### src/rtl/bus_rx_pkg.sv
// Shared types and default sizing for the nibble bus receiver and its output FIFO.
// Latency: n/a (declarations only); backpressure: n/a.
package bus_rx_pkg;

  localparam int DEF_NIB_W   = 4;
  localparam int DEF_BEATS   = 4;
  localparam int DEF_DEPTH   = 4;
  localparam int DEF_GAP_MAX = 8;

  typedef enum logic {
    ST_IDLE    = 1'b0,
    ST_COLLECT = 1'b1
  } rx_state_t;

  // Counter width that stays at least one bit for degenerate sizes.
  function automatic int cnt_w(input int n);
    return (n > 1) ? $clog2(n) : 1;
  endfunction

endpackage

### src/rtl/bus_rx_fifo.sv
// Word FIFO with registered storage; head visible 1 cycle after push, zero when empty.
// Backpressure: push ignored when full unless a pop happens the same cycle.
module bus_rx_fifo #(
  parameter int W     = 16,
  parameter int DEPTH = 4
) (
  input  logic         clk,
  input  logic         rst_n,
  input  logic         push,
  input  logic [W-1:0] push_dat,
  input  logic         pop,
  output logic         full,
  output logic         empty,
  output logic [W-1:0] head_dat
);

  localparam int AW = $clog2(DEPTH);

  logic [AW:0]               wr_ptr_q, wr_ptr_d;
  logic [AW:0]               rd_ptr_q, rd_ptr_d;
  logic [DEPTH-1:0][W-1:0]   mem_q, mem_d;
  logic                      do_push, do_pop;

  // Extra pointer bit separates full from empty when the indices match.
  assign empty = (wr_ptr_q == rd_ptr_q);
  assign full  = (wr_ptr_q[AW] != rd_ptr_q[AW]) &&
                 (wr_ptr_q[AW-1:0] == rd_ptr_q[AW-1:0]);

  assign do_pop  = pop & ~empty;
  assign do_push = push & (~full | do_pop);

  always_comb begin
    wr_ptr_d = wr_ptr_q;
    rd_ptr_d = rd_ptr_q;
    mem_d    = mem_q;
    if (do_push) begin
      mem_d[wr_ptr_q[AW-1:0]] = push_dat;
      wr_ptr_d                = wr_ptr_q + (AW+1)'(1);
    end
    if (do_pop) begin
      rd_ptr_d = rd_ptr_q + (AW+1)'(1);
    end
  end

  always_ff @(posedge clk or negedge rst_n) begin
    if (!rst_n) begin
      wr_ptr_q <= '0;
      rd_ptr_q <= '0;
      mem_q    <= '0;
    end else begin
      wr_ptr_q <= wr_ptr_d;
      rd_ptr_q <= rd_ptr_d;
      mem_q    <= mem_d;
    end
  end

  assign head_dat = empty ? '0 : mem_q[rd_ptr_q[AW-1:0]];

endmodule

### src/rtl/bus_nibble_receiver.sv
// Samples nibbles off a shared bus into words and queues them; m_valid 1 cycle after last beat.
// Backpressure: m_ready pops the FIFO; completed words arriving while full are dropped and flagged.
module bus_nibble_receiver
  import bus_rx_pkg::*;
#(
  parameter int NIB_W   = DEF_NIB_W,
  parameter int BEATS   = DEF_BEATS,
  parameter int DEPTH   = DEF_DEPTH,
  parameter int GAP_MAX = DEF_GAP_MAX
) (
  input  logic                   clk,
  input  logic                   rst_n,
  input  logic [NIB_W-1:0]       bus_in,
  input  logic                   bus_en_n,
  output logic [NIB_W*BEATS-1:0] m_data,
  output logic                   m_valid,
  input  logic                   m_ready,
  output logic                   overflow,
  output logic                   gap_err,
  input  logic                   clr_err
);

  localparam int              BW        = cnt_w(BEATS);
  localparam int              GW        = cnt_w(GAP_MAX + 1);
  localparam logic [BW-1:0]   LAST_BEAT = BW'(BEATS - 1);
  localparam logic [GW-1:0]   GAP_LIMIT = GW'(GAP_MAX);

  rx_state_t                   state_q, state_d;
  logic [BW-1:0]               beat_q, beat_d;
  logic [GW-1:0]               gap_q, gap_d, gap_inc;
  logic [BEATS-1:0][NIB_W-1:0] word_q, word_d;
  logic                        overflow_q, overflow_d;
  logic                        gap_err_q, gap_err_d;

  logic                        beat_vld;
  logic                        word_done;
  logic                        gap_abort;
  logic                        fifo_push, fifo_pop, fifo_full, fifo_empty;
  logic                        drop_evt;
  logic [NIB_W*BEATS-1:0]      fifo_head;

  assign beat_vld = ~bus_en_n;
  assign gap_inc  = gap_q + GW'(1);

  // Assembler: the completing nibble is merged combinationally so the push lands on its own edge.
  always_comb begin
    beat_d    = beat_q;
    gap_d     = gap_q;
    word_d    = word_q;
    word_done = 1'b0;
    gap_abort = 1'b0;
    unique case (state_q)
      ST_IDLE: begin
        if (beat_vld) begin
          word_d    = '0;
          word_d[0] = bus_in;
          gap_d     = '0;
          if (BEATS == 1) begin
            word_done = 1'b1;
          end else begin
            beat_d = BW'(1);
          end
        end
      end
      ST_COLLECT: begin
        if (beat_vld) begin
          word_d[beat_q] = bus_in;
          gap_d          = '0;
          if (beat_q == LAST_BEAT) begin
            word_done = 1'b1;
            beat_d    = '0;
          end else begin
            beat_d = beat_q + BW'(1);
          end
        end else if (gap_inc == GAP_LIMIT) begin
          gap_abort = 1'b1;
          gap_d     = '0;
          beat_d    = '0;
        end else begin
          gap_d = gap_inc;
        end
      end
      default: begin
        beat_d = '0;
        gap_d  = '0;
      end
    endcase
  end

  always_comb begin
    state_d = state_q;
    unique case (state_q)
      ST_IDLE:    if (beat_vld && !word_done) state_d = ST_COLLECT;
      ST_COLLECT: if (word_done || gap_abort) state_d = ST_IDLE;
      default:    state_d = ST_IDLE;
    endcase
  end

  // A pop frees the slot in the same edge, so a full FIFO still takes a word on a handshake.
  always_comb begin
    fifo_pop   = m_valid & m_ready;
    fifo_push  = word_done & (~fifo_full | fifo_pop);
    drop_evt   = word_done & fifo_full & ~fifo_pop;
    overflow_d = overflow_q;
    gap_err_d  = gap_err_q;
    if (clr_err) begin
      overflow_d = 1'b0;
      gap_err_d  = 1'b0;
    end
    if (drop_evt) begin
      overflow_d = 1'b1;
    end
    if (gap_abort) begin
      gap_err_d = 1'b1;
    end
  end

  always_ff @(posedge clk or negedge rst_n) begin
    if (!rst_n) begin
      state_q    <= ST_IDLE;
      beat_q     <= '0;
      gap_q      <= '0;
      word_q     <= '0;
      overflow_q <= 1'b0;
      gap_err_q  <= 1'b0;
    end else begin
      state_q    <= state_d;
      beat_q     <= beat_d;
      gap_q      <= gap_d;
      word_q     <= word_d;
      overflow_q <= overflow_d;
      gap_err_q  <= gap_err_d;
    end
  end

  bus_rx_fifo #(
    .W     (NIB_W * BEATS),
    .DEPTH (DEPTH)
  ) u_fifo (
    .clk      (clk),
    .rst_n    (rst_n),
    .push     (fifo_push),
    .push_dat (word_d),
    .pop      (fifo_pop),
    .full     (fifo_full),
    .empty    (fifo_empty),
    .head_dat (fifo_head)
  );

  assign m_valid  = ~fifo_empty;
  assign m_data   = fifo_head;
  assign overflow = overflow_q;
  assign gap_err  = gap_err_q;

endmodule

### config.mk
export PLATFORM = ihp-sg13g2
export DESIGN_NAME = bus_nibble_receiver
export DESIGN_NICKNAME = d
export VERILOG_FILES = /design/src/rtl/bus_rx_pkg.sv /design/src/rtl/bus_rx_fifo.sv /design/src/rtl/bus_nibble_receiver.sv
export SDC_FILE = /design/constraint.sdc
export NUM_CORES = 1
export LEC_CHECK = 0
export CAP_MARGIN = 20
export CORE_ASPECT_RATIO = 1.75
export CORE_MARGIN = 20
export CORE_UTILIZATION = 50
export CTS_BUF_LIST = sg13g2_buf_2
export DETAILED_ROUTE_END_ITERATION = 8
export DONT_BUFFER_PORTS = 1
export GPL_TIMING_DRIVEN = 0
export PLACE_DENSITY = 0.68
export SYNTH_ARGS = -nofsm -noshare
export SYNTH_HDL_FRONTEND = slang
export SYNTH_SLANG_ARGS = --single-unit
### constraint.sdc
create_clock -name clk -period 1.9 [get_ports clk]
set_input_delay 0.095 -clock clk [delete_from_list [all_inputs] [get_ports clk]]
set_output_delay 0.095 -clock clk [all_outputs]
set_load 0.02 [all_outputs]
Yosys cells after proc, flatten, opt, wreduce, memory -nomap -nowiden
Cells that the tools add are included.

storage, ports and cells
  register bits = 95
  bits of input ports = 9
  word-level logic and storage cells = 86

cells by class
  reductions and logical operators = 9
  mux-type cells = 33
  bitwise logic cells = 13
  $add $sub $neg = 4
  magnitude comparators = 5
  equal/unequal tests = 7

operator list
  operator               number
  $mux W16               5
  $bwmux W64             1
  $bmux W16 S2           1
  $demux W16 S2          1
  $pmux W16 S2           1
  $bwmux W16             1
  $mux W4                4
  $mux W1                11
  $lt A2 B3 Y1 const B   3
  $demux W4 S2           1
  $mux W2                4
  $pmux W4 S2            1
  $add A3 B1 Y3 const B  2
  $and A1 B1 Y1          6
  $not A1 Y1             5
  $add A4 B1 Y4 const B  1
  $eq A4 B4 Y1 const B   1
  $ge A2 B1 Y1 const B   2
  $logic_and A1 B1 Y1    4
  $pmux W2 S2            1
  $reduce_bool A2 Y1     2
  $eq A3 B3 Y1           1
  $ne A3 B2 Y1 const B   1
  $add A2 B1 Y2 const B  1
  9 further kinds        10

Depth between registers and ports, before layout
Gate-level depths: netlist (run 1).

  word-level depth = 8
  mapped depth = 8
  gate-level depth less buffers = 4

Cells and area by module
From an unflattened synthesis (run 1), not the netlist that was laid out.

unflattened totals
  cell total of the unflattened synthesis = 339
  area total of the unflattened synthesis = 8121.0 um^2

by module, submodules not included
  module               area each (um^2)  times used  cells an instance
  bus_rx_fifo          5847.8            1           204
  bus_nibble_receiver  2273.2            1           135

Worst setup path after synthesis (run 1)
No wires, ideal clock.

  path type = flip-flop to flip-flop
  from = register u_fifo.rd_ptr_q[1]
  to = register u_fifo.mem_q[55] (netlist bit)
  arrival time = 998 ps
  data required time = 1777 ps
  buffers on the path = 4
  path slack = 779 ps
  cell stages (with the launch flop) = 9
  cells stage by stage = dfrbpq_1 -> buf_8 -> xnor2_1 -> nand4_1 -> buf_2 -> nand4_1 -> buf_4 -> buf_8 -> mux2_1

between the ends
  longest elaborated chain between the ends = 6
  elaborated cells on any way between the ends = 11
  classes of those cells = eq/ne (2); bitwise (8); reduce/logical (1)

RTL lines
  item                                                      line                                                                       RTL
  from (decl)                                               bus_rx_fifo.sv:20                                                          logic [AW:0] rd_ptr_q, rd_ptr_d;
  from (signal assigned)                                    bus_rx_fifo.sv:52                                                          rd_ptr_q <= rd_ptr_d;
  $eq A3 B3 Y1 / $eq A2 B2 Y1 (equally long branches)       bus_rx_fifo.sv:25, bus_rx_fifo.sv:27
  $not A1 Y1 / $logic_and A1 B1 Y1 (equally long branches)  bus_rx_fifo.sv:29, bus_nibble_receiver.sv:150, bus_rx_fifo.sv:26
  $and A1 B1 Y1 / $not A1 Y1 (equally long branches)        bus_nibble_receiver.sv:101, bus_rx_fifo.sv:30, bus_nibble_receiver.sv:102
  $or A1 B1 Y1 / $and A1 B1 Y1 (equally long branches)      bus_nibble_receiver.sv:102, bus_rx_fifo.sv:29
  $and A1 B1 Y1 / $or A1 B1 Y1 (equally long branches)      bus_nibble_receiver.sv:102, bus_rx_fifo.sv:30
  $and A1 B1 Y1 *                                           bus_rx_fifo.sv:30                                                          assign do_push = push & (~full | do_pop);
  to (signal assigned)                                      bus_rx_fifo.sv:53                                                          mem_q <= mem_d;
  to (decl)                                                 bus_rx_fifo.sv:21                                                          logic [DEPTH-1:0][W-1:0] mem_q, mem_d;

Mark *: on every way between the ends. The rest lies on a longest branch, timed or not.
A chain may end at the register's enable or synchronous reset.

Worst setup path in the final report (run 1)
  from = register u_fifo.rd_ptr_q[0]
  to = output m_data[14]

between the ends
  longest elaborated chain between the ends = 3
  elaborated cells on any way between the ends = 4
  classes of those cells = eq/ne (1); mux (3)

RTL lines
  item                            line                       RTL
  $bmux W16 S2                    bus_rx_fifo.sv:57          assign head_dat = empty ? '0 : mem_q[rd_ptr_q[AW-1:0]];
  $mux W16 (implied by the code)  bus_rx_fifo.sv:57
  $mux W16 *                      bus_rx_fifo.sv:57
  to (decl)                       bus_nibble_receiver.sv:15  output logic [NIB_W*BEATS-1:0] m_data,

Mark *: on every way between the ends. The rest lies on a longest branch, timed or not. The select of a mux whose other input is x is not followed.

==> impl_metrics.tcl, run 1 <==
set metrics [dict create \
    outcome "complete, but fails checks" \
    violations "fanout limit" \
    peakVddDrop_uv 8316 \
    rsz0062_at_grt "no" \
    design.die.area_um2 28140 \
    tap_cells 0 \
    syn_avg_cell_area_um2 24.26 \
    cts_made_buffers 17 \
    cp.arrival_ns 1.67 \
    pwr-share-seq_pct 58.1 \
    nets 387 \
    yosysSeqAreaShare_pct 58.12 \
    crit_start "u_fifo.rd_ptr_q[0]$_DFFE_PN0P_" \
    r2r_start "u_fifo.rd_ptr_q[1]$_DFFE_PN0P_" \
    vias 2698 \
    cpMostUsedCell "buf_2" \
    h-tree-depth 4 \
    num_antenna_cells 0 \
    cts.sinks 95 \
    port_buffers 0 \
    worstSetupPathType "flip-flop to output port" \
    routedWlPerCell_um 34.76 \
    startpoint_type "flip-flop" \
    switching_share_pct 25.90 \
    p_int_mw 5.429 \
    drv_slew 0 \
    power_density_nw_per_um2 858.7 \
    drv_fanout 2 \
    yosysTopAreaCellShare_pct 58.12 \
    timing.fmax_mhz 567.2 \
    dp_slack_ns 0.01959 \
    period_minus_slack_ns 1.763 \
    grt_pass1_wl_um 19970 \
    initial_core_util_pct 51.83 \
    grt_usage_pct 6.711 \
    pwr-share-comb_pct 34.0 \
    critPathSlowestCell "mux4_1" \
    drt-initial-drc-count 160 \
    globalRoute.totalOverflow 0 \
    ant_nets 0 \
    synthTopCellsByCount "dfrbpq_1 (95), mux2_1 (68), nand3_1 (35)" \
    num_rows 43 \
    syn-num-nets 339 \
    finalPower_mw 7.327 \
    fin_skew_ns 0.01426 \
    netlist_top_cells_area "dfrbpq_1 (58%), mux2_1 (15%), mux4_1 (7.6%)" \
    grt_max_degree 96 \
    tightest_slew_ns 0.2902 \
    cap_violations 0 \
    yosysTopAreaCell "dfrbpq_1" \
    ys_warn_count 1 \
    hpwl_um 9416 \
    clkPwrFrac_pct 7.9 \
    syn-cell-area_um2 8007 \
    drive_above_1_share_pct 11.94 \
    hold_path.class "input port to flip-flop" \
    setup-tns-final_ns 0 \
    clockRootBuffer "buf_2" \
    core_area_um2 15450 \
    synth.most_common_cell "dfrbpq_1" \
    synth_cell_types 23 \
    grt_pass1_vias 2828 \
    clk_pin_slew_ns 0.07 \
    worst_skew_pair.late_latency_ns 0.35 \
    cp_slowest_stage_delay_ns 0.27 \
    final_core_util_pct 55.24 \
    area_growth_pct 6.571 \
    cts_tree "done" \
    drc 0 \
    power_switching_mw 1.897 \
    cts.path.max_buffers 2 \
    period_share_pct 92.79 \
    first_pass_iters 4 \
    ys_seq_elements 95 \
    io_pins 28 \
    hold_viol 0 \
    crit_required_ns 1.80 \
    setup_viol 0 \
    crit_chain "buf_2 > buf_4 > buf_2 > buf_2 > mux4_1 > and2_2" \
    rrSetupSlack_ns 0.14 \
    via_per_inst 7.156 \
    worstSetupEndpointType "output port" \
    relSlewSlack_pct 88.43 \
    path_max_fanout 8 \
    routed_wl_um 13110 \
    synthCells 330 \
    die_h_um 207.4 \
    synth_flop_cell "dfrbpq_1" \
    leakage_nw 489.5 \
    hp-start "m_ready" \
    antenna_found_initial 0 \
    hold_slack_ns 0.06781 \
    worst_slack_ns 0.1370 \
    die_w_um 135.7 \
    gp_congestion 0.4935 \
]
[power groups by stage]
stage,logic (mW),registers [mW],clock network (mW)
6_report,2.49,4.26,0.578
5_1_grt,2.71,4.32,0.653
4_1_cts,2.50,4.27,0.588
3_5_place_dp,2.43,4.32,0
3_3_place_gp,2.30,4.30,0
2_1_floorplan,1.95,4.22,0
[placed cells by master (no fill, tap or decap), drive strengths merged]
master,count
nand2,18
buf,61
dlygate4sd3,9
mux4,16
nor2b,10
and2,19
nor2,1
nand4,12
nand3b,1
o21ai,4
a21o,1
mux2,68
inv,7
xor2,2
nand2b,4
dfrbpq,95
nand3,35
xnor2,10
a21oi,3
and3,1
[state kept, by name, indices dropped and copies added (netlist names)]
register,count
u_fifo.wr_ptr_q,3
word_q,16
gap_err,1
u_fifo.rd_ptr_q,3
beat_q,2
overflow,1
state_q,1
gap_q,4
u_fifo.mem_q,64
[metal layers]
layer   routed length, µm  global-route usage, %  vias up
Metal1                  -                      -     1357
Metal5                  0                      0        -
Metal3               5080                  9.275       68
Metal2               7210                  18.17     1273
Metal4                814                 0.4667        0
[cell type report]
class / instances / area, µm²
fill: 785 / 6915
sequential: 95 / 4654
clock inverter: 1 / 5.443
timing repair buffer: 30 / 362.9
inverter: 6 / 32.66
multi-input combinational: 205 / 3023
clock buffer: 17 / 154.2
buffer: 23 / 301.2
[stage by stage]
step	std cells	area [µm²]
finish	377	8533
global route	377	8533
CTS	373	8442
detailed placement	348	8138
global placement	330	8007
floorplan	330	8007
[timing repair]
action	4_1_cts	5_1_grt
pin swaps	0	1
resized for setup	13	1
setup buffers	0	2
setup endpoints to repair	22	7
hold buffers	7	3
hold endpoints to repair	104	96
[kinds of logic (layout without fill, tap and decap cells)]
logic type | after synthesis | after routing | share of synthesized area (%)
xor+xnor | 12 | 12 | 2.175
buf+inv | 30 | 77 | 4.260
simple gates | 101 | 101 | 11.47
flops | 95 | 95 | 58.12
mux | 84 | 84 | 23.02
compound gates | 8 | 8 | 0.9517
[critical path: cells and delay by family, from the launching register on]
family / cells / cell delay, ns
and+or+nand+nor: 1 / 0.12
DFF: 1 / 0.21
muxes: 1 / 0.27
buffers and inverters: 4 / 0.71
[final timing paths]
| check | to | cells after the start |
|---|---|---|
| setup / recovery | m_data[14] | 6 |
| hold / removal | u_fifo.wr_ptr_q[0]$_DFFE_PN0P_ | 5 |
| setup reg to reg | u_fifo.mem_q[57]$_DFFE_PN0P_ | 10 |
| hold reg to reg | u_fifo.wr_ptr_q[2]$_DFFE_PN0P_ | 1 |
| max in group asynchronous | u_fifo.mem_q[43]$_DFFE_PN0P_ | 2 |
| min in group asynchronous | u_fifo.mem_q[19]$_DFFE_PN0P_ | 2 |
Power figures use the tool's default switching activity.
==> inputs of run 2 (changes only) <==
--- a/config.mk
+++ b/config.mk
@@ -13,7 +13,9 @@
 export DETAILED_ROUTE_END_ITERATION = 8
 export DONT_BUFFER_PORTS = 1
 export GPL_TIMING_DRIVEN = 0
+export MAX_ROUTING_LAYER = Metal4
 export PLACE_DENSITY = 0.68
+export SKIP_CTS_REPAIR_TIMING = 1
 export SYNTH_ARGS = -nofsm -noshare
 export SYNTH_HDL_FRONTEND = slang
 export SYNTH_SLANG_ARGS = --single-unit
==> run 2 against run 1 <==
  * The flow still finishes with violations (fanout limit)
  * Register-to-register slack barely moved
  * Worst setup slack got worse by 0.0084 ns
  * Worst hold slack improved by 0.074 ns
  * Sequential power barely moved
  * Critical path depth rose by 4
  * Core utilization fell by 0.18 points
  * Via count fell by 0.11%
  * Sequential share of layout area rose by 0.17 points
  * Routed wire length fell by 0.65%
==> impl_metrics.tcl, run 2 (synthesis gave the netlist of run 1 again) <==
set metrics [dict create \
    outcome "complete, but fails checks" \
    violations "fanout limit" \
    rsz0062_at_grt "no" \
    route.metal3.wl_um 5106 \
    reg_top3 "u_fifo.mem_q: 64 flops, word_q: 16 flops, gap_q: 4 flops" \
    cts.path.max_buffers 2 \
    final_common_cell "dfrbpq_1" \
    peakVddDrop_uv 8312 \
    cts_made_buffers 17 \
    relSlewSlack_pct 87.03 \
    antenna_found_initial 0 \
    setup-tns-final_ns 0 \
    port_buffers 0 \
    final_core_util_pct 55.06 \
    core_area_um2 15450 \
    hpwl_um 9416 \
    hold_viol 0 \
    path_max_fanout 8 \
    drt-initial-drc-count 147 \
    period_share_pct 93.23 \
    drive_above_1_share_pct 10.37 \
    crit_required_ns 2.12 \
    setup_viol 0 \
    tap_cells 0 \
    final_cell_mix "dfrbpq_1 (95), mux2_1 (68), nand3_1 (35), buf_1 (24), buf_2 (23)" \
    worst_slack_ns 0.1286 \
    dp_slack_ns 0.01959 \
    grt_pass1_wl_um 19810 \
    largest_reg_flops 64 \
    power_density_nw_per_um2 856.6 \
    leakage_nw 491.1 \
    grt_pass1_vias 2805 \
    worst_skew_pair.late_latency_ns 0.35 \
    num_antenna_cells 0 \
    initial_core_util_pct 51.83 \
    gp_congestion 0.6094 \
    timing.fmax_mhz 564.5 \
    cap_violations 0 \
    design.die.area_um2 28140 \
    nets 386 \
    cts_tree "done" \
    grt_max_degree 96 \
    worstHoldPathCells 3 \
    die_h_um 207.4 \
    cts.sinks 95 \
    placed_cells 348 \
    first_pass_iters 4 \
    startpoint_type "flip-flop" \
    hold_path.class "input port to flip-flop" \
    h-tree-depth 4 \
    drv_slew 0 \
    routedWlPerCell_um 34.63 \
    cp.arrival_ns 1.99 \
    clk_pin_slew_ns 0.07 \
    worstSetupEndpointType "flip-flop" \
    worstSetupPathType "flip-flop to flip-flop" \
    via_per_inst 7.168 \
    wl_metal4_um 813 \
    period_minus_slack_ns 1.771 \
    reg2reg_depth 10 \
    top_register "u_fifo.mem_q" \
    final_cells 376 \
    io_pins 28 \
    vias 2695 \
    routed_wl_um 13020 \
    area_growth_pct 6.232 \
    grt_usage_pct 9.214 \
    tightest_slew_ns 0.3253 \
    num_rows 43 \
    drv_fanout 2 \
    globalRoute.totalOverflow 0 \
    die_w_um 135.7 \
    wl_metal2_um 7101 \
    drc 0 \
    finalPower_mw 7.286 \
    clockRootBuffer "buf_2" \
    ant_nets 0 \
    fin_skew_ns 0.01563 \
]
run 2: cell count changes in the layout (fill, tap and decap cells not counted), sizes merged:
cell	change
dlygate4sd3	-1
run 2: path summary, 6_finish.rpt:
check,startpoint,to,slack (ns)
hold / removal,bus_in[2],word_q[10]$_DFF_PN0_,0.14
min in group asynchronous,rst_n,u_fifo.mem_q[19]$_DFFE_PN0P_,0.49
max in group asynchronous,rst_n,u_fifo.wr_ptr_q[2]$_DFFE_PN0P_,1.34
setup reg to reg,u_fifo.rd_ptr_q[1]$_DFFE_PN0P_,u_fifo.mem_q[40]$_DFFE_PN0P_,0.13
hold reg to reg,u_fifo.wr_ptr_q[2]$_DFFE_PN0P_,u_fifo.wr_ptr_q[2]$_DFFE_PN0P_,0.30
setup / recovery,u_fifo.rd_ptr_q[1]$_DFFE_PN0P_,u_fifo.mem_q[40]$_DFFE_PN0P_,0.13
run 2: final cells by class:
class	count	area [µm²]
multi-input combinational	205	3012
clock buffer	17	154.2
timing repair buffer	29	346.6
fill	784	6942
buffer	23	301.2
clock inverter	1	5.443
inverter	6	32.66
sequential	95	4654
run 2: critical path, stage by stage (launching register included):
cell and delay (ns):
dfrbpq_1 0.21, buf_8 0.08, buf_2 0.16, xnor2_1 0.13
nand4_1 0.13, buf_2 0.13, nand4_1 0.06, buf_4 0.14
buf_8 0.10, buf_1 0.27, mux2_1 0.23
run 2: power breakdown:
part	switching [mW]	internal [mW]	total, mW
Combinational	1.18	1.28	2.45
Sequential	0.314	3.95	4.26
Clock	0.395	0.176	0.572
run 2: metal layers:
layer	GRT usage [%]	part of all wire, %
Metal5	-	0
Metal4	0.4667	6.2
Metal3	9.262	39
Metal2	17.90	55
run 2: through the flow:
stage | instance area [µm²] | hold WS, ns
after CTS | 8297 | -0.1503
after global placement | 8007 | 0.2170
after detailed placement | 8138 | 0.2206
after floorplan | 8007 | 0.1920
after global routing | 8506 | 0.1131
final | 8506 | 0.1421
==> inputs of run 3 (changes only) <==
==> constraint.sdc (replaced) <==
create_clock -name clk -period 1.7 [get_ports clk]
set_input_delay 0.085 -clock clk [delete_from_list [all_inputs] [get_ports clk]]
set_output_delay 0.085 -clock clk [all_outputs]
set_load 0.02 [all_outputs]
==> run 3 against run 2 <==
  * The run still ends with fanout limit unresolved
  * Clock skew down 0.0020 ns
  * Global-route usage unchanged
  * Die area unchanged
  * First-iteration DRC count up 6.1%
  * Clock-buffer cell count unchanged
  * Via count down 0.11%
  * Final area up 1.1%
  * Flip-flop and latch count unchanged
  * Routed wire length up 0.91%
  * Cell count up 0.80%
  * Clock power up 12%
  * Sequential power up 12%
  * Critical path type is now flip-flop to output port
==> impl_metrics.tcl, run 3 (synthesis gave the netlist of run 1 again) <==
set metrics [dict create \
    h-tree-depth 4 \
    clockRootBuffer "buf_2" \
    die_w_um 135.7 \
    first_pass_iters 4 \
    hold_path.class "input port to flip-flop" \
    relSlewSlack_pct 89.74 \
    via_per_inst 7.103 \
    worstSetupEndpointType "output port" \
    ant_nets 0 \
    cp.arrival_ns 1.48 \
    area_growth_pct 7.433 \
    final_core_util_pct 55.68 \
    final_cell_mix "dfrbpq_1 (94), mux2_1 (68), nand3_1 (35), buf_2 (26), buf_1 (22)" \
    tightest_slew_ns 0.2572 \
    clk_pin_slew_ns 0.07 \
    fin_skew_ns 0.01362 \
    cts.path.max_buffers 2 \
    grt_max_degree 96 \
    hpwl_um 9416 \
    worst_skew_pair.late_latency_ns 0.35 \
    globalRoute.totalOverflow 0 \
    violations "fanout limit" \
    r2r_start "u_fifo.rd_ptr_q[1]$_DFFE_PN0P_" \
    hold_slack_ns 0.1271 \
    fin_area_um2 8602 \
    vias 2692 \
    crit_start "u_fifo.rd_ptr_q[0]$_DFFE_PN0P_" \
    timing.fmax_mhz 639.0 \
    gp_congestion 0.6094 \
    cts_made_buffers 17 \
    antenna_found_initial 0 \
    crit_end "m_data[14]" \
    port_buffers 0 \
    startpoint_type "flip-flop" \
    largest_reg_flops 64 \
    drv_slew 0 \
    worstSetupPathType "flip-flop to output port" \
    routed_wl_um 13140 \
    routedWlPerCell_um 34.66 \
    outcome "complete, but fails checks" \
    place_area_um2 8138 \
    grt_pass1_vias 2805 \
    nets 389 \
    num_antenna_cells 0 \
    rrSetupSlack_ns 0.18 \
    rsz0062_at_grt "no" \
    cts_tree "done" \
    design.die.area_um2 28140 \
    power_density_nw_per_um2 963.4 \
    leakage_nw 486.9 \
    reg_top3 "u_fifo.mem_q: 64 flops, word_q: 16 flops, gap_q: 4 flops" \
    crit_required_ns 1.62 \
    drc 0 \
    cap_violations 0 \
    drt-initial-drc-count 156 \
    hold_viol 0 \
    core_area_um2 15450 \
    peakVddDrop_uv 10950 \
    setup_viol 0 \
    timing.rr.end "u_fifo.mem_q[40]$_DFFE_PN0P_" \
    io_pins 28 \
    period_minus_slack_ns 1.565 \
    path_max_fanout 8 \
    num_rows 43 \
    tap_cells 0 \
    initial_core_util_pct 51.83 \
    top_register "u_fifo.mem_q" \
    die_h_um 207.4 \
    reg2reg_depth 10 \
    cts.sinks 95 \
    drive_above_1_share_pct 12.93 \
    grt_usage_pct 9.214 \
    grt_pass1_wl_um 19810 \
    drv_fanout 2 \
    period_share_pct 92.06 \
    final_common_cell "dfrbpq_1" \
]
==> run 3: changes by cell type in the layout (fill, tap and decap cells not counted), moves of 2 or more <==
cell / delta
buf_2: +3
buf_1: -2
buf_4: -3
buf_8: +5
and2_2: +4
and2_1: -4
==> run 3: layer usage <==
layer / GRT usage (%) / wire length (µm) / vias to the layer above
Metal2: 17.90 / 7423 / 1290
Metal5: - / 0 / -
Metal1: - / - / 1361
Metal3: 9.262 / 5129 / 41
Metal4: 0.4667 / 584 / 0
==> run 3: critical path, cell delays in order, from the launching register on <==
cell and delay [ns]:
dfrbpq_1 0.21, buf_2 0.15, buf_8 0.14, buf_2 0.15, buf_8 0.13, mux4_1 0.23
and2_2 0.12
==> run 3: worst min path at each step <==
| stage | from | endpoint | slack, ns | depth (start not counted) |
|---|---|---|---|---|
| 5_1_grt | bus_in[2] | word_q[10]$_DFF_PN0_ | 0.1 | 3 |
| 3_5_place_dp | m_ready | u_fifo.rd_ptr_q[0]$_DFFE_PN0P_ | 0.21 | 2 |
| 3_3_place_gp | m_ready | u_fifo.rd_ptr_q[0]$_DFFE_PN0P_ | 0.21 | 2 |
| 4_1_cts | clr_err | overflow$_DFFE_PN0P_ | -0.16 | 2 |
| 6_report | bus_in[2] | word_q[10]$_DFF_PN0_ | 0.13 | 3 |
| 2_1_floorplan | rst_n | beat_q[0]$_DFFE_PN0P_ | 0.18 | 0 |
==> run 3: layout make-up <==
cell class / instances / area (µm²)
sequential: 95 / 4656
clock inverter: 1 / 5.443
clock buffer: 17 / 154.2
multi-input combinational: 205 / 3019
timing repair buffer: 32 / 431.8
buffer: 23 / 303.0
inverter: 6 / 32.66
fill: 781 / 6846
==> run 3: where the power goes <==
part / switching [mW] / internal, mW / total, mW
logic: 1.35 / 1.54 / 2.88
registers: 0.350 / 4.41 / 4.76
clock network: 0.442 / 0.197 / 0.639
total: 2.14 / 6.15 / 8.29
==> run 3: metrics by stage <==
step / setup slack, ns / TNS (ns) / total power, mW / std cells
floorplan: 0.5794 / 0 / 6.890 / 330
global placement: 0.3653 / 0 / 7.373 / 330
detailed placement: -0.1804 / -6.250 / 7.544 / 348
CTS: -0.5559 / -11.84 / 8.159 / 366
global route: 0.02078 / 0 / 8.696 / 379
finish: 0.1350 / 0 / 8.287 / 379
